### config.mk
export PLATFORM = ihp-sg13g2
export DESIGN_NAME = sobel_v3_rtl_burst_dma64
export DESIGN_NICKNAME = d
export VERILOG_FILES = /design/src/rtl/sobel_v3_pkg.sv /design/src/rtl/sobel_v3_wbuf.sv /design/src/rtl/sobel_v3_rtl_burst_dma64.sv
export SDC_FILE = /design/constraint.sdc
export NUM_CORES = 2
export LEC_CHECK = 0
export ABC_CLOCK_PERIOD_IN_PS = 11900
export BUFFER_PORTS_ARGS = -buffer_cell sg13g2_buf_2
export CAP_MARGIN = 20
export CORE_MARGIN = 35
export CORE_UTILIZATION = 40
export DETAILED_ROUTE_END_ITERATION = 12
export MAX_ROUTING_LAYER = Metal4
export SETUP_SLACK_MARGIN = 0.4
export SYNTH_ARGS = -nofsm -noshare
export SYNTH_HDL_FRONTEND = slang
export SYNTH_SLANG_ARGS = --single-unit
### constraint.sdc
create_clock -name clk -period 11.9 [get_ports clk]
set_clock_uncertainty 0.1 [all_clocks]
set_input_delay 1.785 -clock clk [delete_from_list [all_inputs] [get_ports clk]]
set_output_delay 1.785 -clock clk [all_outputs]
set_load 0.05 [all_outputs]
### src/rtl/sobel_v3_pkg.sv
// Shared types and constants for the Sobel burst-DMA accelerator.
package sobel_v3_pkg;

    typedef enum logic [2:0] {
        S_IDLE    = 3'd0,
        S_RD_CTRL = 3'd1,
        S_READ    = 3'd2,
        S_WR_CTRL = 3'd3,
        S_WRITE   = 3'd4,
        S_DONE    = 3'd5
    } state_e;

    localparam int         BEAT_BYTES    = 8;
    localparam logic [2:0] DMA_SIZE_64   = 3'd3;
    localparam int         DBG_STATE_LSB = 0;
    localparam int         DBG_STATE_W   = 3;
    localparam int         DBG_SIZE_ERR  = 3;

endpackage

### src/rtl/sobel_v3_wbuf.sv
// Output burst buffer: packs edge bytes MSB-first into 64-bit beats.
// Starting a beat zeroes its remaining lanes, so a partial last beat is already padded.
module sobel_v3_wbuf
    import sobel_v3_pkg::*;
#(
    parameter int WR_BURST = 4,
    localparam int BW  = (WR_BURST > 1) ? $clog2(WR_BURST) : 1,
    localparam int NBW = $clog2(WR_BURST * BEAT_BYTES + 1)
) (
    input  logic           clk_i,
    input  logic           rst_ni,
    input  logic           clr_i,
    input  logic           wr_en_i,
    input  logic [7:0]     wr_byte_i,
    input  logic [BW-1:0]  rd_idx_i,
    output logic [63:0]    rd_beat_o,
    output logic           full_o,
    output logic [NBW-1:0] count_o
);

    localparam logic [NBW-1:0] CAP = NBW'(WR_BURST * BEAT_BYTES);

    logic [63:0]    mem_q [WR_BURST];
    logic [NBW-1:0] bytes_q, bytes_d;
    logic [BW-1:0]  wr_beat;
    logic [2:0]     wr_lane;
    logic [5:0]     wr_lsb;

    assign wr_lane   = bytes_q[2:0];
    assign wr_beat   = BW'(bytes_q >> 3);
    assign wr_lsb    = {~wr_lane, 3'b000};
    assign full_o    = (bytes_q == CAP);
    assign count_o   = bytes_q;
    assign rd_beat_o = mem_q[rd_idx_i];

    always_comb begin
        bytes_d = bytes_q;
        if (clr_i) begin
            bytes_d = '0;
        end else if (wr_en_i && !full_o) begin
            bytes_d = bytes_q + NBW'(1);
        end
    end

    always_ff @(posedge clk_i or negedge rst_ni) begin
        if (!rst_ni) begin
            bytes_q <= '0;
        end else begin
            bytes_q <= bytes_d;
        end
    end

    always_ff @(posedge clk_i) begin
        if (wr_en_i && !full_o && !clr_i) begin
            if (wr_lane == 3'd0) begin
                mem_q[wr_beat] <= {wr_byte_i, 56'd0};
            end else begin
                mem_q[wr_beat][wr_lsb +: 8] <= wr_byte_i;
            end
        end
    end

endmodule

### src/rtl/sobel_v3_rtl_burst_dma64.sv
// Sobel edge accelerator: chunked window reads, per-beat edge computation,
// bursted 64-bit result writes over an ESP-style DMA interface.
module sobel_v3_rtl_burst_dma64
    import sobel_v3_pkg::*;
#(
    parameter int MAX_PIXELS = 4096,
    parameter int RD_CHUNK   = 64,
    parameter int WR_BURST   = 4
) (
    input  logic        clk,
    input  logic        rst,
    input  logic [31:0] conf_info_width,
    input  logic [31:0] conf_info_height,
    input  logic        conf_info_mode,
    input  logic [7:0]  conf_info_threshold,
    input  logic        conf_done,
    output logic        dma_read_ctrl_valid,
    output logic [31:0] dma_read_ctrl_data_index,
    output logic [31:0] dma_read_ctrl_data_length,
    output logic [2:0]  dma_read_ctrl_data_size,
    input  logic        dma_read_ctrl_ready,
    output logic        dma_read_chnl_ready,
    input  logic        dma_read_chnl_valid,
    input  logic [63:0] dma_read_chnl_data,
    output logic        dma_write_ctrl_valid,
    output logic [31:0] dma_write_ctrl_data_index,
    output logic [31:0] dma_write_ctrl_data_length,
    output logic [2:0]  dma_write_ctrl_data_size,
    input  logic        dma_write_ctrl_ready,
    input  logic        dma_write_chnl_ready,
    output logic        dma_write_chnl_valid,
    output logic [63:0] dma_write_chnl_data,
    output logic        acc_done,
    output logic [31:0] debug
);

    localparam int BW  = (WR_BURST > 1) ? $clog2(WR_BURST) : 1;
    localparam int NBW = $clog2(WR_BURST * BEAT_BYTES + 1);

    function automatic logic [7:0] sat_u8(input logic [11:0] v);
        return (|v[11:8]) ? 8'hFF : v[7:0];
    endfunction

    function automatic logic [11:0] abs12(input logic signed [11:0] v);
        return v[11] ? 12'(-v) : 12'(v);
    endfunction

    // Magnitude approximated as |gx|+|gy|, saturated to a byte.
    function automatic logic [7:0] sobel_filter(input logic [63:0] w);
        logic [7:0]         lu, cu, ru, lc, rc, lb, cb, rb;
        logic [11:0]        xp, xn, yp, yn;
        logic signed [11:0] gx, gy;
        {lu, cu, ru, lc, rc, lb, cb, rb} = w;
        xp = 12'(ru) + 12'(rb) + {3'd0, rc, 1'b0};
        xn = 12'(lu) + 12'(lb) + {3'd0, lc, 1'b0};
        yp = 12'(lb) + 12'(rb) + {3'd0, cb, 1'b0};
        yn = 12'(lu) + 12'(ru) + {3'd0, cu, 1'b0};
        gx = $signed(xp) - $signed(xn);
        gy = $signed(yp) - $signed(yn);
        return sat_u8(abs12(gx) + abs12(gy));
    endfunction

    state_e         state_q, state_d;
    logic [31:0]    num_pix_q, num_pix_d, rd_req_q, rd_req_d, pix_acc_q, pix_acc_d;
    logic [31:0]    chunk_left_q, chunk_left_d, wr_beats_q, wr_beats_d;
    logic [BW-1:0]  send_idx_q, send_idx_d;
    logic           mode_q, mode_d, size_err_q, size_err_d;
    logic [7:0]     thr_q, thr_d;
    logic [31:0]    frame_px, rd_rem, rd_len;
    logic [NBW-1:0] buf_count, buf_count_p7;
    logic [BW:0]    beats_held;
    logic           buf_full, buf_clr, buf_wr;
    logic [63:0]    buf_beat;
    logic [7:0]     edge_lum, out_byte;

    assign frame_px     = conf_info_width * conf_info_height;
    assign rd_rem       = num_pix_q - rd_req_q;
    assign rd_len       = (rd_rem > 32'(RD_CHUNK)) ? 32'(RD_CHUNK) : rd_rem;
    assign buf_count_p7 = buf_count + NBW'(BEAT_BYTES - 1);
    assign beats_held   = (BW+1)'(buf_count_p7 >> 3);
    assign edge_lum     = sobel_filter(dma_read_chnl_data);
    assign out_byte     = mode_q ? ((edge_lum >= thr_q) ? 8'hFF : 8'h00) : edge_lum;

    sobel_v3_wbuf #(.WR_BURST(WR_BURST)) u_wbuf (
        .clk_i     (clk),
        .rst_ni    (rst),
        .clr_i     (buf_clr),
        .wr_en_i   (buf_wr),
        .wr_byte_i (out_byte),
        .rd_idx_i  (send_idx_q),
        .rd_beat_o (buf_beat),
        .full_o    (buf_full),
        .count_o   (buf_count)
    );

    // Handshake outputs decode the registered state; buses read zero when idle.
    assign dma_read_ctrl_valid        = (state_q == S_RD_CTRL);
    assign dma_read_ctrl_data_index   = dma_read_ctrl_valid ? rd_req_q : '0;
    assign dma_read_ctrl_data_length  = dma_read_ctrl_valid ? rd_len : '0;
    assign dma_read_ctrl_data_size    = DMA_SIZE_64;
    assign dma_read_chnl_ready        = (state_q == S_READ) && !buf_full;
    assign dma_write_ctrl_valid       = (state_q == S_WR_CTRL);
    assign dma_write_ctrl_data_index  = dma_write_ctrl_valid ? wr_beats_q : '0;
    assign dma_write_ctrl_data_length = dma_write_ctrl_valid ? 32'(beats_held) : '0;
    assign dma_write_ctrl_data_size   = DMA_SIZE_64;
    assign dma_write_chnl_valid       = (state_q == S_WRITE);
    assign dma_write_chnl_data        = dma_write_chnl_valid ? buf_beat : '0;
    assign acc_done                   = (state_q == S_DONE);

    always_comb begin
        debug = '0;
        debug[DBG_STATE_LSB +: DBG_STATE_W] = state_q;
        debug[DBG_SIZE_ERR] = size_err_q;
    end

    always_comb begin
        state_d      = state_q;
        num_pix_d    = num_pix_q;
        rd_req_d     = rd_req_q;
        pix_acc_d    = pix_acc_q;
        chunk_left_d = chunk_left_q;
        wr_beats_d   = wr_beats_q;
        send_idx_d   = send_idx_q;
        mode_d       = mode_q;
        thr_d        = thr_q;
        size_err_d   = size_err_q;
        buf_clr      = 1'b0;
        buf_wr       = 1'b0;
        unique case (state_q)
            S_IDLE: begin
                if (conf_done) begin
                    num_pix_d    = frame_px;
                    rd_req_d     = '0;
                    pix_acc_d    = '0;
                    chunk_left_d = '0;
                    wr_beats_d   = '0;
                    send_idx_d   = '0;
                    mode_d       = conf_info_mode;
                    thr_d        = conf_info_threshold;
                    size_err_d   = (frame_px > 32'(MAX_PIXELS));
                    buf_clr      = 1'b1;
                    state_d      = ((frame_px == '0) || (frame_px > 32'(MAX_PIXELS))) ? S_DONE : S_RD_CTRL;
                end
            end
            S_RD_CTRL: begin
                if (dma_read_ctrl_ready) begin
                    rd_req_d     = rd_req_q + rd_len;
                    chunk_left_d = rd_len;
                    state_d      = S_READ;
                end
            end
            S_READ: begin
                if (dma_read_chnl_valid && dma_read_chnl_ready) begin
                    buf_wr       = 1'b1;
                    pix_acc_d    = pix_acc_q + 32'd1;
                    chunk_left_d = chunk_left_q - 32'd1;
                    // A full buffer or the frame's last pixel wins over an exhausted chunk.
                    if ((buf_count == NBW'(WR_BURST * BEAT_BYTES - 1)) || (pix_acc_d == num_pix_q)) begin
                        state_d = S_WR_CTRL;
                    end else if (chunk_left_q == 32'd1) begin
                        state_d = S_RD_CTRL;
                    end
                end
            end
            S_WR_CTRL: begin
                if (dma_write_ctrl_ready) begin
                    send_idx_d = '0;
                    state_d    = S_WRITE;
                end
            end
            S_WRITE: begin
                if (dma_write_chnl_ready) begin
                    wr_beats_d = wr_beats_q + 32'd1;
                    send_idx_d = send_idx_q + BW'(1);
                    if ({1'b0, send_idx_q} == beats_held - (BW+1)'(1)) begin
                        buf_clr = 1'b1;
                        if (pix_acc_q == num_pix_q) begin
                            state_d = S_DONE;
                        end else if (chunk_left_q != '0) begin
                            state_d = S_READ;
                        end else begin
                            state_d = S_RD_CTRL;
                        end
                    end
                end
            end
            S_DONE: begin
                if (!conf_done) begin
                    state_d = S_IDLE;
                end
            end
            default: state_d = S_IDLE;
        endcase
    end

    always_ff @(posedge clk or negedge rst) begin
        if (!rst) begin
            state_q      <= S_IDLE;
            num_pix_q    <= '0;
            rd_req_q     <= '0;
            pix_acc_q    <= '0;
            chunk_left_q <= '0;
            wr_beats_q   <= '0;
            send_idx_q   <= '0;
            mode_q       <= 1'b0;
            thr_q        <= '0;
            size_err_q   <= 1'b0;
        end else begin
            state_q      <= state_d;
            num_pix_q    <= num_pix_d;
            rd_req_q     <= rd_req_d;
            pix_acc_q    <= pix_acc_d;
            chunk_left_q <= chunk_left_d;
            wr_beats_q   <= wr_beats_d;
            send_idx_q   <= send_idx_d;
            mode_q       <= mode_d;
            thr_q        <= thr_d;
            size_err_q   <= size_err_d;
        end
    end

endmodule

### ihp-sg13g2_excerpts/config.mk
# From ihp-sg13g2/config.mk (excerpt)
# The design's config.mk overrides what is set with ?=.
export DONT_USE_CELLS += \
sg13g2_lgcp_1 \
sg13g2_sighold \
sg13g2_slgcp_1 \
sg13g2_dfrbp_2
export IO_PLACER_V ?= Metal2
export IO_PLACER_H ?= Metal3
export MIN_ROUTING_LAYER    ?= Metal2
export MAX_ROUTING_LAYER    ?= Metal5
### ihp-sg13g2_excerpts/tech.lef
# From ihp-sg13g2/lef/sg13g2_tech.lef (excerpt)
LAYER Metal2
  TYPE ROUTING ;
  DIRECTION VERTICAL ;
  PITCH 0.48 ;
  WIDTH 0.20 ;
END Metal2
LAYER Metal3
  TYPE ROUTING ;
  DIRECTION HORIZONTAL ;
  PITCH 0.42 ;
  WIDTH 0.20 ;
END Metal3
LAYER Metal4
  TYPE ROUTING ;
  DIRECTION VERTICAL ;
  PITCH 0.48 ;
  WIDTH 0.20 ;
END Metal4
LAYER Metal5
  TYPE ROUTING ;
  DIRECTION HORIZONTAL ;
  PITCH 0.42 ;
  WIDTH 0.20 ;
END Metal5
# From ihp-sg13g2/lef/sg13g2_stdcell.lef (excerpt)
SITE CoreSite
  CLASS CORE ;
  SIZE 0.48 BY 3.78 ;
END CoreSite
### ihp-sg13g2_excerpts/setRC.tcl
# From ihp-sg13g2/setRC.tcl (excerpt)
# kohm/um and pF/um, for estimates until the routed wires are extracted.
set_layer_rc -layer Metal2 -resistance 2.53519E-03 -capacitance 1.69121E-04
set_layer_rc -layer Metal3 -resistance 1.54329E-03 -capacitance 1.82832E-04
set_layer_rc -layer Metal4 -resistance 6.31424E-04 -capacitance 1.66454E-04
set_layer_rc -layer Metal5 -resistance 6.84051E-04 -capacitance 8.57431E-05
set_wire_rc -signal -resistance 2.07259E-03 -capacitance 1.73072E-04
set_wire_rc -clock -resistance 2.48603E-03 -capacitance 1.44812E-04
### ihp-sg13g2_excerpts/cells.lib
/* Parts of the Liberty data used for synthesis and timing (excerpt, values as in the source). It
   holds, for a selection of cell families, the type with the most instances after synthesis. It
   also covers part of the worst setup path after layout. Some of that path's arcs have their delay
   table, with only the index points near the path's slews and loads. Of an arc's conditions, only
   those that set its delay on the path are kept. Further tables are examples, with their first few
   index points only. Other cells, attributes and tables are omitted. */
/* ihp-sg13g2/lib/sg13g2_stdcell_typ_1p20V_25C.lib */
library (sg13g2_stdcell_typ_1p20V_25C) {
  delay_model : table_lookup;
  capacitive_load_unit (1,pf);
  leakage_power_unit : "1pW";
  time_unit : "1ns";
  voltage_unit : "1V";
  nom_temperature : 25;
  nom_voltage : 1.2;
  operating_conditions (sg13g2_stdcell_typ_1p20V_25C) {
    process : 1;
    temperature : 25;
    voltage : 1.2;
  }
  power_lut_template (POWER_7x7ds1) {
    variable_1 : input_transition_time;
    variable_2 : total_output_net_capacitance;
  }
  lu_table_template (TIMING_DELAY_7x7ds1) {
    variable_1 : input_net_transition;
    variable_2 : total_output_net_capacitance;
  }
  cell (sg13g2_a21oi_2) {
    area : 14.5152;
    pin (Y) {
      direction : "output";
      function : "!((A1*A2)+B1)";
      timing () {
        related_pin : "A1";
        timing_sense : negative_unate;
        timing_type : combinational;
        cell_fall (TIMING_DELAY_7x7ds1) {
          index_1 ("0.0186, 0.0966");
          index_2 ("0.001, 0.0468");
          values ( \
            "0.0360945, 0.133629", \
            "0.0637239, 0.17566" \
          );
        }
      }
    }
    pin (A1) {
      direction : "input";
      capacitance : 0.00581304;
    }
    pin (A2) {
      direction : "input";
      capacitance : 0.00608028;
    }
    pin (B1) {
      direction : "input";
      capacitance : 0.00564011;
    }
  }
  cell (sg13g2_buf_1) {
    area : 7.2576;
    pin (X) {
      direction : "output";
      function : "A";
      timing () {
        related_pin : "A";
        timing_sense : positive_unate;
        timing_type : combinational;
        cell_rise (TIMING_DELAY_7x7ds1) {
          index_1 ("0.0186, 0.0966, 0.174, 0.3294");
          index_2 ("0.0234, 0.039");
          values ( \
            "0.115315, 0.158891", \
            "0.149228, 0.192875", \
            "0.170779, 0.214343", \
            "0.202704, 0.246186" \
          );
        }
      }
    }
    pin (A) {
      direction : "input";
      capacitance : 0.00226339;
    }
  }
  cell (sg13g2_nand2_1) {
    area : 7.2576;
    cell_leakage_power : 81.2456;
    pin (Y) {
      direction : "output";
      function : "!(A*B)";
    }
    pin (A) {
      direction : "input";
      capacitance : 0.00288593;
    }
    pin (B) {
      direction : "input";
      capacitance : 0.00297812;
    }
  }
  cell (sg13g2_nor2_1) {
    area : 7.2576;
    cell_leakage_power : 82.9235;
    pin (Y) {
      direction : "output";
      function : "!(A+B)";
    }
    pin (A) {
      direction : "input";
      capacitance : 0.00304068;
    }
    pin (B) {
      direction : "input";
      capacitance : 0.00291906;
    }
  }
  cell (sg13g2_o21ai_1) {
    area : 9.072;
    cell_leakage_power : 126.64;
    pin (Y) {
      direction : "output";
      function : "!((A1+A2)*B1)";
      timing () {
        related_pin : "A2";
        timing_sense : negative_unate;
        timing_type : combinational;
        cell_rise (TIMING_DELAY_7x7ds1) {
          index_1 ("0.0186, 0.0966");
          index_2 ("0.001, 0.0234, 0.039");
          values ( \
            "0.0584838, 0.216364, 0.323736", \
            "0.0878974, 0.251992, 0.359716" \
          );
        }
      }
    }
    pin (A1) {
      direction : "input";
      capacitance : 0.00337155;
    }
    pin (A2) {
      direction : "input";
      capacitance : 0.0033406;
    }
    pin (B1) {
      direction : "input";
      capacitance : 0.00320963;
    }
  }
  cell (sg13g2_xnor2_1) {
    area : 14.5152;
    cell_leakage_power : 194.767;
    pin (Y) {
      direction : "output";
      function : "!(A^B)";
      timing () {
        related_pin : "A";
        timing_sense : positive_unate;
        timing_type : combinational;
        when : "B";
        cell_rise (TIMING_DELAY_7x7ds1) {
          index_1 ("0.174, 0.3294");
          index_2 ("0.001, 0.0234");
          values ( \
            "0.125105, 0.195179", \
            "0.155739, 0.228027" \
          );
        }
      }
      internal_power () {
        related_pin : "B";
        rise_power (POWER_7x7ds1) {
          index_1 ("0.0186, 0.0966, 0.174");
          index_2 ("0.001, 0.0234, 0.039");
          values ( \
            "0.00795466, 0.0079216, 0.00774113", \
            "0.00761747, 0.00777512, 0.00773681", \
            "0.00762305, 0.00778906, 0.00773407" \
          );
        }
      }
    }
    pin (A) {
      direction : "input";
      capacitance : 0.00562179;
    }
    pin (B) {
      direction : "input";
      capacitance : 0.00508831;
    }
  }
}
After elaboration in Yosys (flattened, before gate mapping)

Memories as Yosys holds them, arrays and structs flattened.
Index checks and enable logic that the tools add are counted.

Flip-flop bits (word level): 181
Output and inout bits: 235
Logic and storage cells: 267
Memories: 1
Memory bits (writable): 256

Shifts and indexed selects: 2
Equal/unequal tests: 19
Mux-type cells: 116
Reduce and logical (&&, ||, !) cells: 26
Bitwise gates (word level): 65
$lt $le $gt $ge: 3
Multipliers: 1
Add/sub/neg operators: 23

Memories:

| name         | depth | bits a word | rd ports | clocked after Yosys merged registers in | wr ports | line                | text |
|---|---|---|---|---|---|---|---|
| u_wbuf.mem_q | 4     | 64          | 1        | 0                                       | 1        | sobel_v3_wbuf.sv:23 | `logic [63:0] mem_q [WR_BURST];` |

Operators by type and width:

| kind                                                                              | number |
|---|---|
| 32-bit two-way mux                                                                | 10 |
| 32-bit case mux with 2 select lines                                               | 3 |
| 64-bit two-way mux                                                                | 2 |
| 32-bit case mux with 3 select lines                                               | 1 |
| 1-bit two-way mux                                                                 | 74 |
| 32-bit by 1-bit adder with 32-bit output, second input constant                   | 2 |
| 32-bit == test                                                                    | 2 |
| 1-bit bitwise OR                                                                  | 64 |
| 8-bit by 8-bit variable shift with 64-bit output, first input constant            | 1 |
| 8-bit by 8-bit variable part select with 64-bit output                            | 1 |
| 9-bit by 9-bit adder with 10-bit output                                           | 4 |
| 8-bit by 8-bit adder with 9-bit output                                            | 4 |
| 3-bit two-way mux                                                                 | 12 |
| 32-bit adder                                                                      | 1 |
| 32-bit by 1-bit == test with 1-bit output, second input constant                  | 1 |
| 32-bit by 13-bit greater-than comparator with 1-bit output, second input constant | 1 |
| 32-bit by 7-bit greater-than comparator with 1-bit output, second input constant  | 1 |
| 32-bit logical NOT                                                                | 1 |
| 32-bit by 32-bit multiplier with 32-bit output                                    | 1 |
| 32-bit nonzero test                                                               | 1 |
| 32-bit by 1-bit subtractor with 32-bit output, second input constant              | 1 |
| 32-bit subtractor                                                                 | 1 |
| 12-bit two-way mux                                                                | 2 |
| 8-bit two-way mux                                                                 | 3 |
| other kinds (35)                                                                  | 61 |

Depth between registers and ports, before layout

Word-level depth: 13
Gate-level depth with buffers: 41
Mapped depth without buffers: 30

By module

From an unflattened synthesis, not the netlist that was laid out.

Cell total of the unflattened synthesis: 7,604
Area, all modules: 94,330.8 um2

By module, submodules not included:

| module                   | area an instance (um2) | cells an instance | times used | sequential area each (um2) |
|---|---|---|---|---|
| sobel_v3_rtl_burst_dma64 | 71,126.7               | 6,441             | 1          | 8,573.0 |
| sobel_v3_wbuf            | 23,204.1               | 1,163             | 1          | 12,835.1 |

Least setup slack after synthesis

Ideal clock, no wire load.

Path type: input to register
Start: input port conf_info_width[0]
End: register size_err_q
Setup time: 122 ps
Required time: 11,678 ps
Buffers on the path: 8
Cell stages on the path: 37
Arrival: 5,884 ps
Path slack: 5,794 ps
Cells stage by stage: buf_2 -> and2_1 -> buf_4 -> and2_1 -> buf_1 -> and3_1 -> buf_1 -> xor2_1 -> xor2_1 -> xnor2_1 -> xor2_1 -> xor2_1 -> xnor2_1 -> mux2_2 -> and4_1 -> buf_8 -> o21ai_1 -> a21o_1 -> a22oi_1 -> o21ai_1 -> a21oi_2 -> o21ai_1 -> buf_4 -> a21o_2 -> a21oi_2 -> a221oi_1 -> buf_4 -> o21ai_1 -> a21oi_2 -> nor3_2 -> o21ai_1 -> buf_8 -> nand2_2 -> a21o_2 -> a21oi_2 -> o21ai_1 -> mux2_1

Longest elaborated chain between the ends: 2

Ends and longest elaborated chain:

| what                                                       | line                            | text |
|---|---|---|
| from (decl)                                                | sobel_v3_rtl_burst_dma64.sv:12  | `input logic [31:0] conf_info_width,` |
| 32-bit by 32-bit multiplier with 32-bit output             | sobel_v3_rtl_burst_dma64.sv:76  | `assign frame_px = conf_info_width * conf_info_height;` |
| 32-bit by 13-bit greater-than comparator with 1-bit output | sobel_v3_rtl_burst_dma64.sv:140 | `size_err_d = (frame_px > 32'(MAX_PIXELS));` |
| to (signal assigned)                                       | sobel_v3_rtl_burst_dma64.sv:218 | `size_err_q <= size_err_d;` |
| to (decl)                                                  | sobel_v3_rtl_burst_dma64.sv:67  | `logic mode_q, mode_d, size_err_q, size_err_d;` |

Every way passes these cells.
A chain may end at the register's enable or synchronous reset.

Worst setup path after layout

Start: input port conf_info_width[7]
End: register state_q[2]

Longest elaborated chain between the ends: 6

Ends and longest elaborated chain:

| what                                                                                                    | line                            | text |
|---|---|---|
| 32-bit by 32-bit multiplier with 32-bit output (*)                                                      | sobel_v3_rtl_burst_dma64.sv:76  |  |
| 32-bit by 13-bit greater-than comparator with 1-bit output / 32-bit logical NOT (equally long branches) | sobel_v3_rtl_burst_dma64.sv:142 | `state_d = ((frame_px == '0) \|\| (frame_px > 32'(MAX_PIXELS))) ? S_DONE : S_RD_CTRL;` |
| 1-bit logical OR (*)                                                                                    | sobel_v3_rtl_burst_dma64.sv:142 |  |
| 3-bit two-way mux (*)                                                                                   | sobel_v3_rtl_burst_dma64.sv:142 |  |
| 3-bit two-way mux (*)                                                                                   | sobel_v3_rtl_burst_dma64.sv:131 | `if (conf_done) begin` |
| 3-bit case mux with 6 select lines (*)                                                                  | sobel_v3_rtl_burst_dma64.sv:129 | `unique case (state_q)` |
| to (signal assigned)                                                                                    | sobel_v3_rtl_burst_dma64.sv:209 | `state_q <= state_d;` |
| to (decl)                                                                                               | sobel_v3_rtl_burst_dma64.sv:63  | `state_e state_q, state_d;` |

Every way passes the cells marked *; elsewhere a longest branch is shown, timed or not. The select of a mux whose other input is x is not followed.

Cells and area after synthesis, for the excerpt's cell types

Instances and area:

| library cell                  | number | total area (um2) |
|---|---|---|
| nand2_1                       | 1,127  | 8,179.3 |
| xnor2_1                       | 952    | 13,818.5 |
| o21ai_1                       | 816    | 7,402.8 |
| nor2_1                        | 633    | 4,594.1 |
| buf_1                         | 593    | 4,303.8 |
| a21oi_2                       | 17     | 246.8 |
| types not in the excerpt (35) | 3,140  | 52,308.3 |
| all cells                     | 7,278  | 90,853.4 |

Slew, load and delay along the final worst setup path

Loads are pin plus wire capacitance. Wire resistance can move a delay away from a plain table lookup.

Path type: input to register
Arrival at the input port: 1.7850 ns

Arc by arc:

| library cell    | arc     | edges        | wire delay to the input (ns) | slew at the input (ns) | load (pF) | arc delay (ns) | arrival at the output (ns) |
|---|---|---|---|---|---|---|---|
| buf_2           | A to X  | rise to rise | 0.0001                       | 0.0003                 | 0.0113    | 0.0629         | 1.8480 |
| buf_1           | A to X  | rise to rise | 0.0001                       | 0.0330                 | 0.0297    | 0.1392         | 1.9873 |
| buf_1           | A to X  | rise to rise | 0.0002                       | 0.1269                 | 0.0306    | 0.1774         | 2.1649 |
| buf_1           | A to X  | rise to rise | 0.0010                       | 0.1310                 | 0.0329    | 0.1850         | 2.3509 |
| buf_1           | A to X  | rise to rise | 0.0009                       | 0.1401                 | 0.0320    | 0.1853         | 2.5371 |
| a22oi_1         | B1 to Y | rise to fall | 0.0002                       | 0.1366                 | 0.0041    | 0.0890         | 2.6262 |
| o21ai_1         | A2 to Y | fall to rise | 0.0000                       | 0.0728                 | 0.0136    | 0.1703         | 2.7965 |
| xnor2_1         | B to Y  | rise to rise | 0.0001                       | 0.1667                 | 0.0061    | 0.1355         | 2.9321 |
| xnor2_1         | B to Y  | rise to rise | 0.0001                       | 0.1002                 | 0.0143    | 0.1602         | 3.0924 |
| nand3_1         | C to Y  | rise to fall | 0.0002                       | 0.1490                 | 0.0044    | 0.1171         | 3.2097 |
| a21oi_1         | A2 to Y | fall to rise | 0.0001                       | 0.0735                 | 0.0316    | 0.2570         | 3.4667 |
| xnor2_1         | A to Y  | rise to rise | 0.0010                       | 0.2798                 | 0.0055    | 0.1603         | 3.6280 |
| [11 not listed] | n/a     | n/a          | n/a                          | n/a                    | n/a       | n/a            | n/a |
| a21o_2          | A1 to X | rise to rise | 0.0004                       | 0.2859                 | 0.0139    | 0.2030         | 5.5750 |
| a21oi_2         | A1 to Y | rise to fall | 0.0002                       | 0.0520                 | 0.0146    | 0.0786         | 5.6539 |
| a221oi_1        | B1 to Y | fall to rise | 0.0002                       | 0.0651                 | 0.0337    | 0.4048         | 6.0588 |
| o21ai_1         | A2 to Y | rise to fall | 0.0004                       | 0.4694                 | 0.0106    | 0.1738         | 6.2331 |
| a21oi_2         | A1 to Y | fall to rise | 0.0000                       | 0.1272                 | 0.0178    | 0.1271         | 6.3602 |
| nor3_2          | B to Y  | rise to fall | 0.0002                       | 0.1103                 | 0.0174    | 0.0830         | 6.4434 |
| o21ai_1         | A2 to Y | fall to rise | 0.0002                       | 0.0636                 | 0.0295    | 0.2790         | 6.7225 |
| o21ai_1         | B1 to Y | rise to fall | 0.0004                       | 0.3169                 | 0.0040    | 0.0980         | 6.8208 |
| a221oi_1        | A2 to Y | fall to rise | 0.0000                       | 0.0796                 | 0.0098    | 0.2207         | 7.0416 |
| o21ai_1         | B1 to Y | rise to fall | 0.0001                       | 0.1856                 | 0.0065    | 0.0977         | 7.1394 |
| a21oi_2         | B1 to Y | fall to rise | 0.0001                       | 0.0945                 | 0.0073    | 0.0854         | 7.2249 |
| o21ai_1         | A2 to Y | rise to fall | 0.0001                       | 0.0665                 | 0.0017    | 0.0566         | 7.2816 |

Arrival: 7.2816 ns
Required time: 11.9673 ns
Path slack: 4.6857 ns

==> results.toml <==
[outcome]
status = "completed"

[drt]
wl_metal4_um = 5497
drtIter0Drc = 2148
vias = 46230
drc = 0
firstDrtPassIters = 7
wl_metal3_um = 94510
metal2Wirelength_um = 104000
antenna_left = 0
detail_route.wl_per_cell_um = 27.00
viasPerCell = 6.118
drt_wl_total_um = 204000

[clock_network]
cts_tree = "built"
clk_latency_ns = 0.29
htreeDepth = 3
postCtsResizedCells = 0
cts-root-buf = "buf_16"
clk_path_buf_depth = 3
clock-sinks = 437
path_clk_slew_ns = 0.02
cts_setup_buffers = 0
holdBufCountCts = 0
cts-buffers-inserted = 64

[place]
port_buffers = 290
gp_congestion = 0.6773
dpl.hpwl_um = 171800

[finish]
multi_input_area_um2 = 60020
nets = 7700
drive_gt1_frac = 0.05188
area_delta_synth_final_pct = 3.203
fillers = 14320
antenna-diode-count = 0
seqCellArea_um2 = 21410

[synthesis]
ys_ff_latch = 437
yosysWarnings = 1
syn_area_um2 = 90860
ys_types = 41
ys_seq_area_frac = 0.2356
postSynthAreaPerCell_um2 = 12.48
synth_cells = 7278
ys.flop_type = "dfrbpq_1"

[sta]
drv_fanout = 0
fin_crit_sh = 0.6062
fmax_ghz = 0.1386
setup_violations = 0
slew_headroom = 0.7525
tightest_slew_ns = 0.6207
hold_violations = 0
fin_tns_setup_ns = 0
period_minus_slack_ns = 7.214
drv_slew = 0
rsz0062_at_grt = "false"

[worst_setup_path]
cp_top_family = "compound AO/OA/AOI/OAI gates"
r2r_slack_ns = 6.92
cp_num_buf_inv = 5
worstPathArrival_ns = 7.28
critPathSlowestCell = "a221oi_1"
startpoint_type = "input pin"
worstPathMaxFanout = 7
crit_top_cell = "o21ai_1"
cp_slowest_stage_delay_ns = 0.40
endpoint_kind = "flop"
criticalPathCategory = "in2reg"
required_ns = 11.97

[grt]
antenna_found_initial = 0
grt_max_degree = 9
grt_pass1_wl_um = 309600
grt-ovfl-total = 0
grt_usage = 0.1168
grt_pass1_vias = 46000

[floorplanning]
dieHeight_um = 546.6
initial_core_util = 0.4038
die_x_um = 546.6
die_area_um2 = 298800
io_pins = 379
rows = 125
taps = 0
core_um2 = 225000

[job]
max-cap-violations = 0

[worst_hold_path]
min_path_type = "reg2reg"
[synth_stat cells, types with 3 or more instances]
cell type	instances	area, µm²
a21o_1	116	1473
a21oi_1	374	3393
a21oi_2	17	246.8
a221oi_1	44	638.7
a22oi_1	167	1812
and2_1	216	1960
and3_1	28	355.6
and4_1	17	246.8
buf_1	593	4304
buf_16	10	453.6
buf_2	87	789.3
buf_4	50	725.8
buf_8	75	1769
dfrbpq_1	437	21410
inv_1	248	1350
inv_2	3	21.77
mux2_1	59	1070
mux4_1	64	2439
nand2_1	1127	8179
nand2_2	6	65.32
nand2b_1	136	1234
nand3_1	131	1188
nand3b_1	21	266.7
nand4_1	87	947.1
nor2_1	633	4594
nor2b_1	173	1569
nor3_1	93	843.7
nor3_2	4	65.32
nor4_1	28	304.8
o21ai_1	816	7403
or2_1	149	1352
or3_1	19	241.3
or4_1	9	130.6
xnor2_1	952	13820
xor2_1	281	4079
[cell families (layout without fill, tap and decap cells)]
family / after synthesis / after routing / share of synthesized area
xor gates and xnor gates: 1233 / 1233 / 0.1970
other: 2 / 344 / 0.0001598
DFF: 437 / 437 / 0.2356
and+or+nand+nor: 2879 / 2879 / 0.2595
AOI/OAI and AO/OA: 1536 / 1536 / 0.1650
muxes: 125 / 125 / 0.03906
buffers and inverters: 1066 / 1002 / 0.1036
[final timing paths]
path | from | end | cells after the start
max | conf_info_width[7] | state_q[2] | 35
min | u_wbuf.mem_q[1][11] | u_wbuf.mem_q[1][11] | 2
max reg2reg | num_pix_q[0] | rd_req_q[31] | 31
min reg2reg | u_wbuf.mem_q[1][11] | u_wbuf.mem_q[1][11] | 2
max in group asynchronous | rst | u_wbuf.count_o[1] | 5
min in group asynchronous | rst | pix_acc_q[18] | 1
[through the flow]
stage | instances | util | setup WS [ns] | cell area, µm² | hold WS [ns]
after floorplan | 7620 | - | 5.794 | 93340 | 0.1622
after global placement | 7490 | 0.4036 | 4.614 | 90800 | 0.1710
after detailed placement | 7490 | 0.4036 | 4.448 | 90800 | 0.1755
after CTS | 7556 | 0.4168 | 4.789 | 93770 | 0.1821
after global routing | 7556 | 0.4168 | 4.293 | 93770 | 0.1953
final | 7556 | 0.4168 | 4.686 | 93770 | 0.1815
[cell type report]
cell class | instances | area share
clock buffers | 66 | 0.03169
inverters | 251 | 0.01463
multi-input cells | 5773 | 0.6401
flip-flops and latches | 437 | 0.2283
tie cells | 344 | 0.02662
repair buffers | 685 | 0.05863
[worst register-to-register path, delay by kind of cell, from the launching register on]
| kind | cells | stage delay, ns |
|---|---|---|
| xor+xnor | 2 | 0.22 |
| simple gates | 13 | 1.85 |
| flops | 1 | 0.31 |
| buf+inv | 1 | 0.17 |
| mux | 1 | 0.12 |
| compound gates | 14 | 2.10 |
[per-layer routing]
layer,global-route usage,part of all wire,vias up
Metal5,-,0,-
Metal4,0.0004963,0.027,0
Metal3,0.1434,0.46,932
Metal2,0.2002,0.51,21050
Metal1,-,-,24250
[cells in the final DEF, fill, tap and decap left out, types with 93 or more instances in the layout]
master,synthesis,routed
and2_1,216,216
xnor2_1,952,952
a21oi_1,374,374
buf_1,593,395
nand2b_1,136,136
inv_1,248,248
or2_1,149,149
nor2b_1,173,173
nor3_1,93,93
buf_2,87,290
xor2_1,281,281
nand3_1,131,131
a21o_1,116,116
dfrbpq_1,437,437
a22oi_1,167,167
nand2_1,1127,1127
o21ai_1,816,816
tiehi,1,260
nor2_1,633,633
[flip-flops by register name (all words and copies together), names as in the netlist, 2 cells and up]
register,count
send_idx_q,2
num_pix_q,32
pix_acc_q,32
state_q,3
u_wbuf.count_o,6
chunk_left_q,32
wr_beats_q,32
u_wbuf.mem_q,256
thr_q,8
rd_req_q,32
Power is left out: the tool's default activity adds up to more than one toggle a clock period on the data nets, which glitch-free logic cannot reach.
